==> config.mk <==
export PLATFORM = asap7
export DESIGN_NAME = run_controller
export DESIGN_NICKNAME = d
export VERILOG_FILES = /design/src/rtl/run_controller.sv
export SDC_FILE = /design/constraint.sdc
export NUM_CORES = 1
export LEC_CHECK = 0
export ABC_AREA = 0
export BUFFER_PORTS_ARGS = -buffer_cell BUFx2_ASAP7_75t_R
export CAP_MARGIN = 5
export CORE_ASPECT_RATIO = 2
export CORE_UTILIZATION = 23
export CORNER = BC
export DETAILED_ROUTE_END_ITERATION = 7
export GPL_TIMING_DRIVEN = 0
export MAX_ROUTING_LAYER = M5
export SKIP_CTS_REPAIR_TIMING = 1
export SYNTH_ARGS = -nofsm -noshare
export SYNTH_HDL_FRONTEND = slang
export SYNTH_SLANG_ARGS = --single-unit
==> constraint.sdc <==
# times in ps, capacitances in fF
create_clock -name clk -period 480 [get_ports clk]
set_input_delay 144 -clock clk [delete_from_list [all_inputs] [get_ports clk]]
set_output_delay 144 -clock clk [all_outputs]
set_load 5 [all_outputs]
==> src/rtl/run_controller.sv <==
// -----------------------------------------------------------------------------
// run_controller
//
// Sequencer that sits directly upstream of the arithmetic testbench. A run goes
// through these steps:
//   1. Hold the testbench in reset for CLEAR_CYCLES cycles.
//   2. Enable stimulus until the testbench data counter reaches the requested
//      vector count, or until that counter stops moving for too long.
//   3. Drop the enable and let the DUT/driver pipeline drain for DRAIN_CYCLES.
//   4. Freeze the scoreboard and report the captured results.
// The host talks to the block through a start/busy/done handshake.
//
// Parameters:
//   WIDTH         width of the counters and of the test-count request
//   CLEAR_CYCLES  cycles the testbench reset is held at the start of a run (>=1)
//   DRAIN_CYCLES  cycles between the enable drop and the freeze (>=1)
//   TIMEOUT       RUN cycles allowed without i_data_ctr changing (>=2)
//
// Ports:
//   clk            single clock, shared with the testbench and DUT
//   reset          asynchronous, active-high
//   i_start        single-cycle run request, honoured in IDLE and DONE only
//   i_abort        cancel the run in progress (CLEAR/RUN/DRAIN), back to IDLE
//   i_num_tests    number of vectors to run, sampled on the accepted i_start
//   i_data_ctr     testbench data counter
//   i_event_ctr    testbench event (error) counter
//   o_tb_reset     testbench reset
//   o_tb_enable    testbench enable
//   o_tb_freeze    testbench freeze
//   o_busy         high in CLEAR, RUN and DRAIN
//   o_done         high in DONE
//   o_pass         valid with o_done: no errors and no timeout
//   o_timeout      valid with o_done: run ended by watchdog timeout
//   o_error_count  i_event_ctr captured on entry to DONE
//   o_tested       i_data_ctr captured on entry to DONE
//
// Every output is a register. The handshake and testbench controls are decoded
// from the next state, so they change on the same edge as the state itself.
// -----------------------------------------------------------------------------
module run_controller #(
  parameter int WIDTH        = 32,
  parameter int CLEAR_CYCLES = 2,
  parameter int DRAIN_CYCLES = 4,
  parameter int TIMEOUT      = 1024
) (
  input  logic             clk,
  input  logic             reset,
  input  logic             i_start,
  input  logic             i_abort,
  input  logic [WIDTH-1:0] i_num_tests,
  input  logic [WIDTH-1:0] i_data_ctr,
  input  logic [WIDTH-1:0] i_event_ctr,
  output logic             o_tb_reset,
  output logic             o_tb_enable,
  output logic             o_tb_freeze,
  output logic             o_busy,
  output logic             o_done,
  output logic             o_pass,
  output logic             o_timeout,
  output logic [WIDTH-1:0] o_error_count,
  output logic [WIDTH-1:0] o_tested
);

  // One phase counter is shared by CLEAR and DRAIN. It only has to count up
  // to the larger of the two lengths minus one.
  localparam int CNT_MAX = (CLEAR_CYCLES > DRAIN_CYCLES) ? CLEAR_CYCLES : DRAIN_CYCLES;
  localparam int CNT_W   = (CNT_MAX > 1) ? $clog2(CNT_MAX) : 1;
  localparam int WD_W    = $clog2(TIMEOUT);

  localparam logic [CNT_W-1:0] CNT_ZERO   = CNT_W'(0);
  localparam logic [CNT_W-1:0] CNT_ONE    = CNT_W'(1);
  localparam logic [CNT_W-1:0] CLEAR_LAST = CNT_W'(CLEAR_CYCLES - 1);
  localparam logic [CNT_W-1:0] DRAIN_LAST = CNT_W'(DRAIN_CYCLES - 1);
  localparam logic [WD_W-1:0]  WD_ZERO    = WD_W'(0);
  localparam logic [WD_W-1:0]  WD_ONE     = WD_W'(1);
  localparam logic [WD_W-1:0]  WD_LAST    = WD_W'(TIMEOUT - 1);
  localparam logic [WIDTH-1:0] W_ZERO     = WIDTH'(0);

  typedef enum logic [2:0] {
    ST_IDLE  = 3'd0,
    ST_CLEAR = 3'd1,
    ST_RUN   = 3'd2,
    ST_DRAIN = 3'd3,
    ST_DONE  = 3'd4
  } state_t;

  state_t           state_q, state_d;
  logic [WIDTH-1:0] target_q, target_d;
  logic [CNT_W-1:0] cnt_q, cnt_d;
  logic [WD_W-1:0]  wd_q, wd_d;
  logic [WIDTH-1:0] prev_data_q, prev_data_d;
  logic             to_flag_q, to_flag_d;

  logic             tb_reset_q, tb_reset_d;
  logic             tb_enable_q, tb_enable_d;
  logic             tb_freeze_q, tb_freeze_d;
  logic             busy_q, busy_d;
  logic             done_q, done_d;
  logic             pass_q, pass_d;
  logic             timeout_q, timeout_d;
  logic [WIDTH-1:0] err_q, err_d;
  logic [WIDTH-1:0] tested_q, tested_d;

  logic             data_changed_s;
  logic             target_hit_s;
  logic [WD_W-1:0]  wd_next_s;

  assign data_changed_s = (i_data_ctr != prev_data_q);
  assign target_hit_s   = (i_data_ctr >= target_q);

  // Watchdog step: it restarts on any data counter movement and otherwise
  // counts up, saturating at its terminal value instead of wrapping.
  always_comb begin
    wd_next_s = wd_q;
    if (data_changed_s) begin
      wd_next_s = WD_ZERO;
    end else if (wd_q != WD_LAST) begin
      wd_next_s = wd_q + WD_ONE;
    end else begin
      wd_next_s = wd_q;
    end
  end

  // Next-state and result computation for the run sequencer.
  always_comb begin
    state_d     = state_q;
    target_d    = target_q;
    cnt_d       = cnt_q;
    wd_d        = wd_q;
    to_flag_d   = to_flag_q;
    prev_data_d = i_data_ctr;
    pass_d      = pass_q;
    timeout_d   = timeout_q;
    err_d       = err_q;
    tested_d    = tested_q;

    case (state_q)
      ST_IDLE, ST_DONE: begin
        // i_abort has no effect here, only i_start is looked at.
        if (i_start) begin
          target_d  = i_num_tests;
          cnt_d     = CNT_ZERO;
          wd_d      = WD_ZERO;
          to_flag_d = 1'b0;
          pass_d    = 1'b0;
          timeout_d = 1'b0;
          if (i_num_tests == W_ZERO) begin
            // An empty run completes at once and counts as a pass.
            state_d  = ST_DONE;
            pass_d   = 1'b1;
            err_d    = W_ZERO;
            tested_d = W_ZERO;
          end else begin
            state_d = ST_CLEAR;
          end
        end else begin
          state_d = state_q;
        end
      end

      ST_CLEAR: begin
        if (i_abort) begin
          state_d = ST_IDLE;
        end else if (cnt_q == CLEAR_LAST) begin
          state_d = ST_RUN;
          cnt_d   = CNT_ZERO;
          wd_d    = WD_ZERO;
        end else begin
          cnt_d = cnt_q + CNT_ONE;
        end
      end

      ST_RUN: begin
        if (i_abort) begin
          state_d = ST_IDLE;
        end else if (target_hit_s) begin
          // Reaching the target beats a watchdog expiry in the same cycle.
          state_d   = ST_DRAIN;
          to_flag_d = 1'b0;
          cnt_d     = CNT_ZERO;
          wd_d      = wd_next_s;
        end else if (wd_next_s == WD_LAST) begin
          state_d   = ST_DRAIN;
          to_flag_d = 1'b1;
          cnt_d     = CNT_ZERO;
          wd_d      = wd_next_s;
        end else begin
          wd_d = wd_next_s;
        end
      end

      ST_DRAIN: begin
        if (i_abort) begin
          state_d = ST_IDLE;
        end else if (cnt_q == DRAIN_LAST) begin
          // Pipeline has drained, so the counters now hold final values.
          state_d   = ST_DONE;
          err_d     = i_event_ctr;
          tested_d  = i_data_ctr;
          pass_d    = (i_event_ctr == W_ZERO) && !to_flag_q;
          timeout_d = to_flag_q;
        end else begin
          cnt_d = cnt_q + CNT_ONE;
        end
      end

      default: begin
        state_d = ST_IDLE;
      end
    endcase
  end

  // Testbench controls and handshake flags decoded from the state being entered.
  always_comb begin
    tb_reset_d  = 1'b1;
    tb_enable_d = 1'b0;
    tb_freeze_d = 1'b0;
    busy_d      = 1'b0;
    done_d      = 1'b0;
    case (state_d)
      ST_IDLE: begin
        tb_reset_d = 1'b1;
      end
      ST_CLEAR: begin
        tb_reset_d = 1'b1;
        busy_d     = 1'b1;
      end
      ST_RUN: begin
        tb_reset_d  = 1'b0;
        tb_enable_d = 1'b1;
        busy_d      = 1'b1;
      end
      ST_DRAIN: begin
        tb_reset_d = 1'b0;
        busy_d     = 1'b1;
      end
      ST_DONE: begin
        tb_reset_d  = 1'b0;
        tb_freeze_d = 1'b1;
        done_d      = 1'b1;
      end
      default: begin
        tb_reset_d = 1'b1;
      end
    endcase
  end

  // Sequencer state, internal counters and all output registers.
  always_ff @(posedge clk or posedge reset) begin
    if (reset) begin
      state_q     <= ST_IDLE;
      target_q    <= W_ZERO;
      cnt_q       <= CNT_ZERO;
      wd_q        <= WD_ZERO;
      prev_data_q <= W_ZERO;
      to_flag_q   <= 1'b0;
      tb_reset_q  <= 1'b1;
      tb_enable_q <= 1'b0;
      tb_freeze_q <= 1'b0;
      busy_q      <= 1'b0;
      done_q      <= 1'b0;
      pass_q      <= 1'b0;
      timeout_q   <= 1'b0;
      err_q       <= W_ZERO;
      tested_q    <= W_ZERO;
    end else begin
      state_q     <= state_d;
      target_q    <= target_d;
      cnt_q       <= cnt_d;
      wd_q        <= wd_d;
      prev_data_q <= prev_data_d;
      to_flag_q   <= to_flag_d;
      tb_reset_q  <= tb_reset_d;
      tb_enable_q <= tb_enable_d;
      tb_freeze_q <= tb_freeze_d;
      busy_q      <= busy_d;
      done_q      <= done_d;
      pass_q      <= pass_d;
      timeout_q   <= timeout_d;
      err_q       <= err_d;
      tested_q    <= tested_d;
    end
  end

  assign o_tb_reset    = tb_reset_q;
  assign o_tb_enable   = tb_enable_q;
  assign o_tb_freeze   = tb_freeze_q;
  assign o_busy        = busy_q;
  assign o_done        = done_q;
  assign o_pass        = pass_q;
  assign o_timeout     = timeout_q;
  assign o_error_count = err_q;
  assign o_tested      = tested_q;

endmodule
**Word level (Yosys, flattened, before mapping)**

Index checks and enable logic that the tools add are counted.

- Bits in registers: 150
- Input port bits: 100
- Output and inout bits: 71
- Logic and storage cells: 108

- Add/sub/neg operators: 2
- Magnitude comparators: 1
- Equal/unequal tests: 22
- Mux-type cells: 51
- Reductions and logical operators: 18

Operators with widths:

| cell | count |
|---|---|
| $mux 32 | 6 |
| $pmux 32 s2 | 2 |
| $logic_not 32->1 | 2 |
| $mux 10 | 6 |
| $ge 32x32->1 | 1 |
| $ne 32x32->1 | 1 |
| $pmux 10 s3 | 1 |
| $mux 3 | 9 |
| $mux 2 | 8 |
| $ne 2x2->1 const B | 8 |
| $mux 1 | 14 |
| $eq 3x2->1 const B | 4 |
| $pmux 3 s4 | 1 |
| $add 10x1->10 const B | 1 |
| $eq 10x10->1 const B | 1 |
| $ne 10x10->1 const B | 1 |
| $reduce_and 5->1 | 2 |
| $pmux 2 s4 | 1 |
| $reduce_and 4->1 | 2 |
| $reduce_and 7->1 | 1 |
| $eq 3x1->1 const B | 2 |
| $eq 3x3->1 const B | 2 |
| $pmux 1 s2 | 3 |
| $reduce_or 3->1 | 2 |
| other kinds (12) | 13 |

**Logic depth before layout (Yosys ltp)**

Gate-level depths: netlist of the first run.

- Word-level depth: 11
- Mapped depth: 9

**Worst setup path before layout of the first run**

OpenSTA, ideal clock, no wires.

- Path type: input -> register
- From: in i_num_tests[13]
- To: reg err_q[0], in the netlist o_error_count[0]
- Library setup time: 14.7 ps
- Arrival time: 314.3 ps
- Path slack: 151.0 ps
- Stages: 8
- Path buffers: 2
- Path through: OR4x1 -> OR5x1 -> OR4x1 -> AOI21x1 -> BUFx6f -> BUFx12f -> AND3x1 -> AO21x2

- Cells in the longest elaborated chain, start to end: 3

RTL lines:

| what | RTL line | source |
|---|---|---|
| start, declared | 50 | `input logic [WIDTH-1:0] i_num_tests,` |
| $logic_not 32->1 | 147 | `if (i_num_tests == W_ZERO) begin` |
| $ne 2x2->1 (no line) | n/a |  |
| $reduce_and 5->1 (no line) | n/a |  |
| end signal, assigned | 280 | `err_q <= err_d;` |
| end, declared | 101 | `logic [WIDTH-1:0] err_q, err_d;` |

No other way between the ends.
A chain may end at the register's enable or synchronous reset.

**Worst setup path after layout of the first run**

- From: in i_num_tests[13]
- To: reg tested_q[16], in the netlist o_tested[16]

- Cells in the longest elaborated chain, start to end: 3

RTL lines:

| what | RTL line | source |
|---|---|---|
| $logic_not 32->1 | 147 |  |
| $ne 2x2->1 (no line) | n/a |  |
| $reduce_and 5->1 (no line) | n/a |  |
| end signal, assigned | 281 | `tested_q <= tested_d;` |
| end, declared | 102 | `logic [WIDTH-1:0] tested_q, tested_d;` |

No other way between the ends.

==> flow_summary_export.csv, run 1 <==
group,metric,value,unit
outcome,status,"finished, final reports clean",
global_routing,grtUsageTotal,7.14,%
pwr,power_density,12500,nW/um2
global_routing,grt_pass1_vias,7182,
setup_path,crit_path_max_fanout,10,
sta,hold_viol_final,0,
route,wl,2660,um
setup_path,critPathKind,"input port to flip-flop",
global_routing,grtUsagem4,2.38,%
setup_path,critical_path_required,520,ps
floorplanning,die_height,33.2,um
setup_path,slowest_stage,"OR4x1",
pwr,cellLeakagePower,76.8,nW
route,drcViolationCount,0,
placed_design,gp_congestion,0.596,
sta,hold_slack,39.7,ps
setup_path,startpoint_type,"input port",
clocking,clock_latency,60,ps
clocking,cts-root-buf,"BUFx8",
logic_synthesis,yosys_warnings,1,
floorplanning,ios,171,
clocking,cts_buffers,17,
finish,layoutNonFillerInstCount,1295,
logic_synthesis,synth_flop_cell,"DFFASRHQNx1",
finish,syn2layout_area_growth,30.1,%
placed_design,hpwl,2070,um
global_routing,grt-ovfl-total,0,
setup_path,crit_chain,"BUFx2 -> OR4x1 -> OR5x1 -> OR4x1 -> AOI21x1 -> BUFx6f -> BUFx12f -> AND3x1 -> AO21x2",
sta,fin_worst_skew,5.12,ps
logic_synthesis,synth_cells,714,
pwr,ir_worst_vdd,0.00400,V
logic_synthesis,syn_area_per_cell,0.156,um2
setup_path,critPathMaxStageDelay,40,ps
route,drt_iter0_drc,173,
route,vias,7942,
global_routing,grt_use_m3,8.75,%
floorplanning,start_util,23.2,%
sta,finalWorstSetupSlack,166,ps
global_routing,top_usage_layer,"M2",
sta,setup-tns-final,0,ps
placed_design,placedCellCount,1264,
sta,timing.final.crit_share,65.5,%
clocking,path_clk_slew,11,ps
clocking,cts_tree,"done",
global_routing,grt_max_degree,58,
clocking,htree_num_levels,4,
sta,period_needed,314,ps
finish,antenna_cells,0,
setup_path,crit_buf_inv,3,
logic_synthesis,yosysSeqAreaShare,50.6,%
sta,slew_violations,0,
finish,fin_nets,1153,
run,maxCapViolCount,0,
global_routing,grt_pass1_wl,3980,um
placed_design,post-place-ws,114,ps
logic_synthesis,async_flop_share,100,%
route,wl_per_cell,2.05,um
setup_path,cp_common_cell,"OR4x1",
clocking,clock_sinks,149,
setup_path,cp_top_family,"simple AND/OR/NAND/NOR gates",
logic_synthesis,netlist_area,112,um2
global_routing,grtUsagem2,15.5,%
sta,rsz0062_at_grt,"no",
sta,maxSlewHeadroom,61.1,%
logic_synthesis,synth_cell_types,39,
finish,drive_gt1_share,40.1,%
sta,setup_violations,0,
finish,finalInstanceArea,145,um2
sta,worst_slew_pin_slew,125,ps
placed_design,place_area,138,um2
route,viasPerCell,6.13,
setup_path,endpoint_kind,"flip-flop",
floorplanning,fp.dieArea,583,um2
route,antenna_left,0,
logic_synthesis,ys_ff_latch,149,
floorplanning,fp.dieW,17.6,um
worst_hold_path,hold_class,"flip-flop to flip-flop",
clocking,cts_max_path_buffers,2,
setup_path,crit_arrival,355,ps
floorplanning,core-area,481,um2
floorplanning,rows,115,
sta,fmax,3.18,GHz
placed_design,portBuffers,170,
route,first_pass_iters,4,
state kept, by name, summed over array words and instances, names as in the netlist:
name           flops
o_pass             1
o_busy             1
target_q          32
wd_q              10
prev_data_q       32
o_tb_enable        1
to_flag_q          1
o_error_count     32
o_done             1
o_tb_reset         1
o_tested          32
cnt_q              2
o_timeout          1
state_q            2
cell type report:
| cell class | instances | area, um2 |
|---|---|---|
| tie cells | 149 | 6.52 |
| multi-input cells | 449 | 47.8 |
| repair buffers | 172 | 13.0 |
| flip-flops and latches | 149 | 56.5 |
| clock inverters | 5 | 0.394 |
| plain buffers | 33 | 3.63 |
| well taps | 230 | 6.71 |
| clock buffers | 26 | 6.97 |
| fillers | 2240 | 336 |
| inverters | 82 | 3.65 |
where the power goes:
part / total, W / switching, W / internal, W / leakage, nW
Sequential: 0.000550 / 0.0000781 / 0.000472 / 16.3
Clock: 0.000625 / 0.000210 / 0.000416 / 7.18
Combinational: 0.000643 / 0.000323 / 0.000320 / 53.3
final timing paths:
check,startpoint,endpoint,slack [ps],cells past startpoint
max,i_num_tests[13],o_tested[16],166,9
min,o_timeout,o_timeout,40,1
max reg2reg,cnt_q[0],wd_q[5],224,7
min reg2reg,o_timeout,o_timeout,40,1
max in group asynchronous,reset,o_tested[22],290,3
min in group asynchronous,reset,o_tested[8],104,2
worst register-to-register path: cells and delay by family, from the launching register on:
family                    cells  stage delay, ps
xor gates and xnor gates      1              26
and+or+nand+nor               5             138
DFF                           1              54
AOI/OAI and AO/OA             1              22
through the flow:
stage	power, W	util, %
after floorplan	0.00108	-
after global placement	0.00120	28.5
after detailed placement	0.00120	28.6
after CTS	0.00183	30.2
after global routing	0.00188	30.2
final	0.00182	30.2
cells by family (layout without fill, tap and decap cells):
logic type                 count (synthesis)  count (layout)  synth area share (%)
AOI/OAI and AO/OA                        162             162                  15.6
xor gates and xnor gates                  55              55                  7.92
adders and majority gates                  3               3                 0.353
buffers and inverters                    115             318                  6.49
DFF                                      149             149                  50.6
other                                      1             149                0.0392
and+or+nand+nor                          229             229                  19.0
layer usage:
layer / vias up / routed length [um]
M1: 2960 / -
M2: 4475 / 1230
M3: 485 / 1060
M4: 22 / 354
M5: 0 / 23
M6: 0 / 0
M7: - / 0
cell usage in the layout, fill, tap and decap left out, types with 11 or more instances in the layout:
cell type,count
BUFx2,189
DFFASRHQNx1,149
TIEHIx1,149
INVx1,80
AND3x1,72
AO21x2,50
NAND2x1,46
XOR2x2,46
OA21x2,39
AO21x1,30
AND2x2,20
BUFx16f,18
OR4x1,17
OR3x1,15
AND4x1,15
NOR2x1,15
OR5x1,11
synthesized netlist by cell type, types with 17 or more instances:
master | number | area (um2)
DFFASRHQNx1 | 149 | 56.5
AO21x1 | 30 | 2.62
XOR2x2 | 46 | 7.38
NAND2x1 | 46 | 4.02
BUFx2 | 17 | 1.24
AND2x2 | 20 | 1.75
AO21x2 | 50 | 5.10
OR4x1 | 17 | 1.74
AND3x1 | 72 | 6.30
INVx1 | 81 | 3.54
OA21x2 | 39 | 3.98
Note: power is estimated with default switching activity, not from simulation.
==> run 2, diff against run 1 <==
--- a/config.mk
+++ b/config.mk
@@ -5,7 +5,7 @@
 export SDC_FILE = /design/constraint.sdc
 export NUM_CORES = 1
 export LEC_CHECK = 0
-export ABC_AREA = 0
+export ABC_AREA = 1
 export BUFFER_PORTS_ARGS = -buffer_cell BUFx2_ASAP7_75t_R
 export CAP_MARGIN = 5
 export CORE_ASPECT_RATIO = 2
==> constraint.sdc (replaced) <==
# times in ps, capacitances in fF
create_clock -name clk -period 260 [get_ports clk]
set_input_delay 78 -clock clk [delete_from_list [all_inputs] [get_ports clk]]
set_output_delay 78 -clock clk [all_outputs]
set_load 5 [all_outputs]
==> run 2 against run 1 <==
  * Power increased by 110%
  * Combinational power rose to 2.5 times the previous value
  * Die area grew 15%
  * Design area is 13% higher
  * Wire length rose by 26%
  * Clock-buffer cell count decreased by 6
==> flow_summary_export.csv, run 2 <==
group,metric,value,unit
sta,hold_viol_final,0,
route,vias,8993,
clocking,cts_max_path_buffers,2,
sta,slew_violations,0,
logic_synthesis,synth_cell_types,37,
worst_hold_path,hold_end,"prev_data_q[3]",
floorplanning,die_height,35.6,um
logic_synthesis,syn_area_per_cell,0.135,um2
route,viasPerCell,5.74,
sta,setup_violations,0,
pwr,power_frac_seq,27.2,%
finish,layout_commonest_cell,"BUFx2",
outcome,status,"finished, final reports clean",
sta,rsz0062_at_grt,"no",
finish,drive_gt1_share,29.8,%
global_routing,grtUsagem2,11.3,%
logic_synthesis,ys_top_cells_by_area,"DFFASRHQNx1 43%, NOR2x1 9.9%, XOR2x2 5.9%",
worst_hold_path,hold_class,"input port to flip-flop",
logic_synthesis,synth_flop_cell,"DFFASRHQNx1",
pwr,power_frac_comb,43.3,%
placed_design,place_area,157,um2
logic_synthesis,yosysSeqAreaShare,43.4,%
pwr,power_density,22900,nW/um2
setup_path,crit_path_max_fanout,7,
finish,antenna_cells,0,
finish,finalInstanceArea,165,um2
global_routing,grt-ovfl-total,0,
sta,worst_slew_pin_slew,178,ps
setup_path,startpoint_type,"flip-flop",
pwr,swShare,41.7,%
route,drcViolationCount,0,
floorplanning,start_util,23.2,%
placed_design,post-place-ws,-44.4,ps
clocking,cts_tree,"done",
logic_synthesis,synth_cells,961,
logic_synthesis,ys_ff_latch,149,
clocking,path_clk_slew,12,ps
setup_path,critical_path_required,305,ps
sta,timing.final.crit_share,95.7,%
setup_path,r2r_end,"o_tb_enable",
global_routing,grt_max_degree,53,
floorplanning,fp.dieArea,671,um2
setup_path,regToRegSetupSlack,11,ps
setup_path,r2r_start,"wd_q[1]",
placed_design,gp_congestion,0.630,
setup_path,reg2reg_depth,11,
pwr,p_int,0.00220,W
worst_hold_path,min_from,"i_data_ctr[3]",
clocking,clock_sinks,149,
logic_synthesis,async_flop_share,100,%
clocking,clock_latency,65,ps
placed_design,portBuffers,170,
logic_synthesis,yosys.area.top_type_share,43.4,%
floorplanning,rows,124,
clocking,cts-root-buf,"BUFx8",
floorplanning,fp.dieW,18.8,um
global_routing,grt_pass1_wl,5010,um
global_routing,grtUsagem4,1.65,%
sta,maxSlewHeadroom,44.2,%
logic_synthesis,netlist_area,130,um2
pwr,net-switching-power,0.00157,W
placed_design,hpwl,2830,um
sta,fmax,4.02,GHz
floorplanning,core-area,562,um2
worst_hold_path,whs_path_depth,1,
clocking,cts_buffers,17,
setup_path,crit_arrival,294,ps
clocking,htree_num_levels,4,
sta,finalWorstSetupSlack,11.1,ps
pwr,cellLeakagePower,83.3,nW
floorplanning,ios,171,
finish,syn2layout_area_growth,26.5,%
sta,hold_slack,15.0,ps
route,antenna_left,0,
setup_path,slowest_stage,"DFFASRHQNx1",
setup_path,endpoint_kind,"flip-flop",
route,first_pass_iters,4,
finish,final_cell_mix,"205 x BUFx2, 156 x INVx1, 149 x DFFASRHQNx1, 149 x TIEHIx1, 147 x NOR2x1",
global_routing,grtUsageTotal,8.09,%
global_routing,grt_pass1_vias,8976,
placed_design,placedCellCount,1529,
setup_path,critPathMaxStageDelay,52,ps
pwr,p_clk_share,29.5,%
setup_path,crit_chain,"NOR2x2 -> AND2x4 -> NAND2x2 -> NOR2x2 -> NAND2x2 -> OAI21x1 -> NAND3x1 -> NOR2x1 -> OAI21x1 -> NAND2x2 -> NOR2x2",
logic_synthesis,synth_top_cell_by_area,"DFFASRHQNx1",
finish,layoutNonFillerInstCount,1566,
route,drt_iter0_drc,131,
route,wl,3350,um
setup_path,critPathKind,"flip-flop to flip-flop",
logic_synthesis,synth_most_common_cell,"INVx1",
global_routing,top_usage_layer,"M3",
logic_synthesis,yosys_warnings,1,
sta,fin_worst_skew,9.54,ps
run,maxCapViolCount,0,
sta,period_needed,249,ps
route,wl_per_cell,2.14,um
pwr,ir_worst_vdd,0.00813,V
global_routing,grt_use_m3,14.6,%
logic_synthesis,synthTopCellsByCount,"157 x INVx1, 149 x DFFASRHQNx1, 147 x NOR2x1",
finish,fin_nets,1405,
==> run 2: cell families after synthesis <==
group           after synthesis  share of synthesized area, %
buf+inv                     202                          7.96
fa+ha+maj                     2                         0.202
flops                       149                          43.4
xor+xnor                     59                          7.27
simple gates                378                          27.4
compound gates              170                          13.7
other cells                   1                        0.0336
==> run 2: cell type report <==
type | instances | area, um2
inverter | 160 | 7.07
buffer | 42 | 3.34
sequential | 149 | 56.5
fill | 2682 | 398
multi-input combinational | 609 | 63.3
tap | 248 | 7.23
tie | 149 | 6.52
clock inverter | 12 | 1.33
clock buffer | 20 | 5.89
timing repair buffer | 177 | 13.5
==> run 2: critical path: cells and delay by family, from the launching register on <==
family	cells	cell delay [ps]
and+or+nand+nor	9	135
AOI/OAI and AO/OA	2	37
DFF	1	52
==> run 2: metal layers <==
layer	wire, um	vias to the layer above
M7	0	-
M6	0	0
M5	148	0
M4	175	105
M3	1890	343
M2	1140	4981
M1	-	3564
==> run 2: per-stage QoR <==
step	util, %	power [W]	TNS, ps
after detailed placement	27.9	0.00268	-2329
after CTS	29.2	0.00380	-116
after global routing	29.3	0.00392	0
after global placement	27.8	0.00266	-2260
final	29.3	0.00377	0
after floorplan	-	0.00239	0
==> run 2: how the worst max path moves through the flow <==
stage	startpoint	endpoint	slack (ps)	depth (start not counted)
after global routing	state_q[0]	o_error_count[7]	0.2	11
final	wd_q[1]	o_tb_enable	11	11
after floorplan	i_data_ctr[3]	wd_q[4]	10	10
after global placement	i_num_tests[2]	o_tested[31]	-43	9
after CTS	o_done	o_tested[27]	-4	10
after detailed placement	i_num_tests[2]	o_tested[11]	-44	9
==> run 2: power by group through the flow <==
stage / Clock (W) / Sequential (W) / Combinational (W)
after floorplan: 0 / 0.00102 / 0.00137
after global placement: 0 / 0.00104 / 0.00162
after detailed placement: 0 / 0.00104 / 0.00163
after CTS: 0.00114 / 0.00103 / 0.00164
after global routing: 0.00116 / 0.00104 / 0.00172
final: 0.00111 / 0.00102 / 0.00163
==> run 3, diff against run 2 <==
--- a/config.mk
+++ b/config.mk
@@ -11,6 +11,7 @@
 export CORE_ASPECT_RATIO = 2
 export CORE_UTILIZATION = 23
 export CORNER = BC
+export CTS_BUF_LIST = BUFx2_ASAP7_75t_R BUFx4_ASAP7_75t_R BUFx8_ASAP7_75t_R
 export DETAILED_ROUTE_END_ITERATION = 7
 export GPL_TIMING_DRIVEN = 0
 export MAX_ROUTING_LAYER = M5
==> constraint.sdc (replaced) <==
# times in ps, capacitances in fF
create_clock -name clk -period 230 [get_ports clk]
set_input_delay 69 -clock clk [delete_from_list [all_inputs] [get_ports clk]]
set_output_delay 69 -clock clk [all_outputs]
set_load 5 [all_outputs]
==> run 3 against run 2 <==
  * The run now ends with setup timing unresolved
  * Final cell count is 1.9% higher
  * First-iteration DRC count down 31%
  * Power is 13% higher
  * Combinational power is 40% higher
  * Critical path type unchanged
  * Highest routed layer unchanged
==> flow_summary_export.csv, run 3 (same netlist as run 2, synthesis figures left out) <==
group,metric,value,unit
finish,final_cell_mix,"189 x BUFx2, 155 x INVx1, 149 x DFFASRHQNx1, 149 x TIEHIx1, 127 x NOR2x1",
pwr,ir_worst_vdd,0.00463,V
clocking,cts-root-buf,"BUFx8",
sta,setup_violations,9,
placed_design,portBuffers,170,
global_routing,grt_pass1_wl,5060,um
placed_design,gp_congestion,0.633,
floorplanning,rows,124,
clocking,clock_latency,52,ps
sta,fin_worst_skew,5.11,ps
route,drt_iter0_drc,91,
floorplanning,die_height,35.6,um
clocking,htree_num_levels,4,
placed_design,hpwl,2840,um
floorplanning,start_util,23.2,%
route,wl,3460,um
setup_path,startpoint_type,"flip-flop",
sta,timing.final.crit_share,103,%
sta,finalWorstSetupSlack,-6.12,ps
route,viasPerCell,5.73,
setup_path,endpoint_kind,"flip-flop",
global_routing,grt_pass1_vias,9154,
clocking,cts_max_path_buffers,2,
route,antenna_left,0,
sta,period_needed,236,ps
floorplanning,fp.dieArea,671,um2
sta,maxSlewHeadroom,67.1,%
setup_path,crit_path_max_fanout,3,
outcome,failed_checks,"setup timing",
clocking,clock_sinks,149,
outcome,status,"finished, violations left",
floorplanning,core-area,562,um2
run,maxCapViolCount,0,
pwr,power_density,25100,nW/um2
route,drcViolationCount,0,
clocking,cts_tree,"done",
setup_path,critPathKind,"flip-flop to flip-flop",
global_routing,grt_max_degree,53,
setup_path,critical_path_required,266,ps
sta,worst_slew_pin_slew,105,ps
finish,layout_commonest_cell,"BUFx2",
sta,slew_violations,0,
placed_design,post-place-ws,-57.2,ps
finish,post-route-util,30.3,%
sta,rsz0062_at_grt,"yes",
setup_path,crit_arrival,272,ps
floorplanning,ios,171,
route,wl_per_cell,2.16,um
sta,hold_viol_final,0,
finish,drive_gt1_share,33.0,%
finish,antenna_cells,0,
route,vias,9140,
worst_hold_path,hold_class,"input port to flip-flop",
clocking,path_clk_slew,14,ps
global_routing,grtUsageTotal,8.13,%
finish,fillers,2664,
route,first_pass_iters,4,
sta,fmax,4.24,GHz
finish,fin_nets,1435,
floorplanning,fp.dieW,18.8,um
global_routing,grt-ovfl-total,0,
finish,syn2layout_area_growth,30.8,%
pwr,cellLeakagePower,88.8,nW
clocking,cts_buffers,17,
-- run 3: cell count changes in the layout (fill, tap and decap cells not counted), sizes merged --
cell,before,now
BUF,239,266
INV,171,173
CKINVDC,1,2
-- run 3: final timing paths --
path                           startpoint                to  slack, ps  depth (start not counted)
max                          target_q[31]          cnt_q[1]         -6                         12
min                        i_data_ctr[16]   prev_data_q[16]         18                          1
max reg2reg                  target_q[31]          cnt_q[1]         -6                         12
min reg2reg                  o_tested[13]      o_tested[13]         38                          1
max in group asynchronous           reset  o_error_count[8]         93                          4
min in group asynchronous           reset      o_tested[26]         21                          2
-- run 3: power breakdown --
part / internal (W) / leakage [nW] / switching [W]
registers: 0.000961 / 16.0 / 0.000194
clock network: 0.000381 / 3.73 / 0.000447
logic: 0.00107 / 69.0 / 0.00122
total: 0.00241 / 88.8 / 0.00186
-- run 3: worst max-delay path, cell delays in order, from the launching register on --
cell and delay [ps]:
DFFASRHQNx1 57, BUFx3 22, XOR2x2 24, NAND2x1 8
OAI21x1 8, INVx1 10, NAND2x1 11, NOR2x1 11
NAND2x1 14, NOR3x1 15, AOI21x1 16, NAND2x1 10
NAND2x1 11
-- run 3: layout make-up --
type,instances,area [um2],area share (%)
Multi-Input combinational cell,609,64.8,38.0
Sequential cell,149,56.5,33.2
Timing Repair Buffer,207,17.3,10.1
Tap cell,248,7.23,4.25
Inverter,160,7.12,4.18
Tie cell,149,6.52,3.83
Buffer,42,6.04,3.54
Clock buffer,17,2.97,1.75
Clock inverter,15,1.88,1.10
-- run 3: metrics by stage --
step / instance area (um2) / setup TNS (ps) / cells / hold slack (ps) / total power, W
3_3_place_gp: 157 / -3687 / 1527 / 38.0 / 0.00301
6_report: 170 / -17.7 / 1596 / 18.0 / 0.00427
5_1_grt: 170 / -477 / 1596 / 13.1 / 0.00444
4_1_cts: 163 / -1885 / 1562 / 11.1 / 0.00387
3_5_place_dp: 158 / -3742 / 1530 / 38.2 / 0.00304
2_1_floorplan: 137 / -34.2 / 1109 / 36.9 / 0.00271
-- run 3: metal layers --
metal  GRT usage [%]  routed length [um]  vias up
M1                 -                   -     3624
M2              11.3                1180     5037
M3              14.9                1980      375
M4              1.46                 158      104
M5              2.27                 138        0
M6                 -                   0        0
M7                 -                   0        -
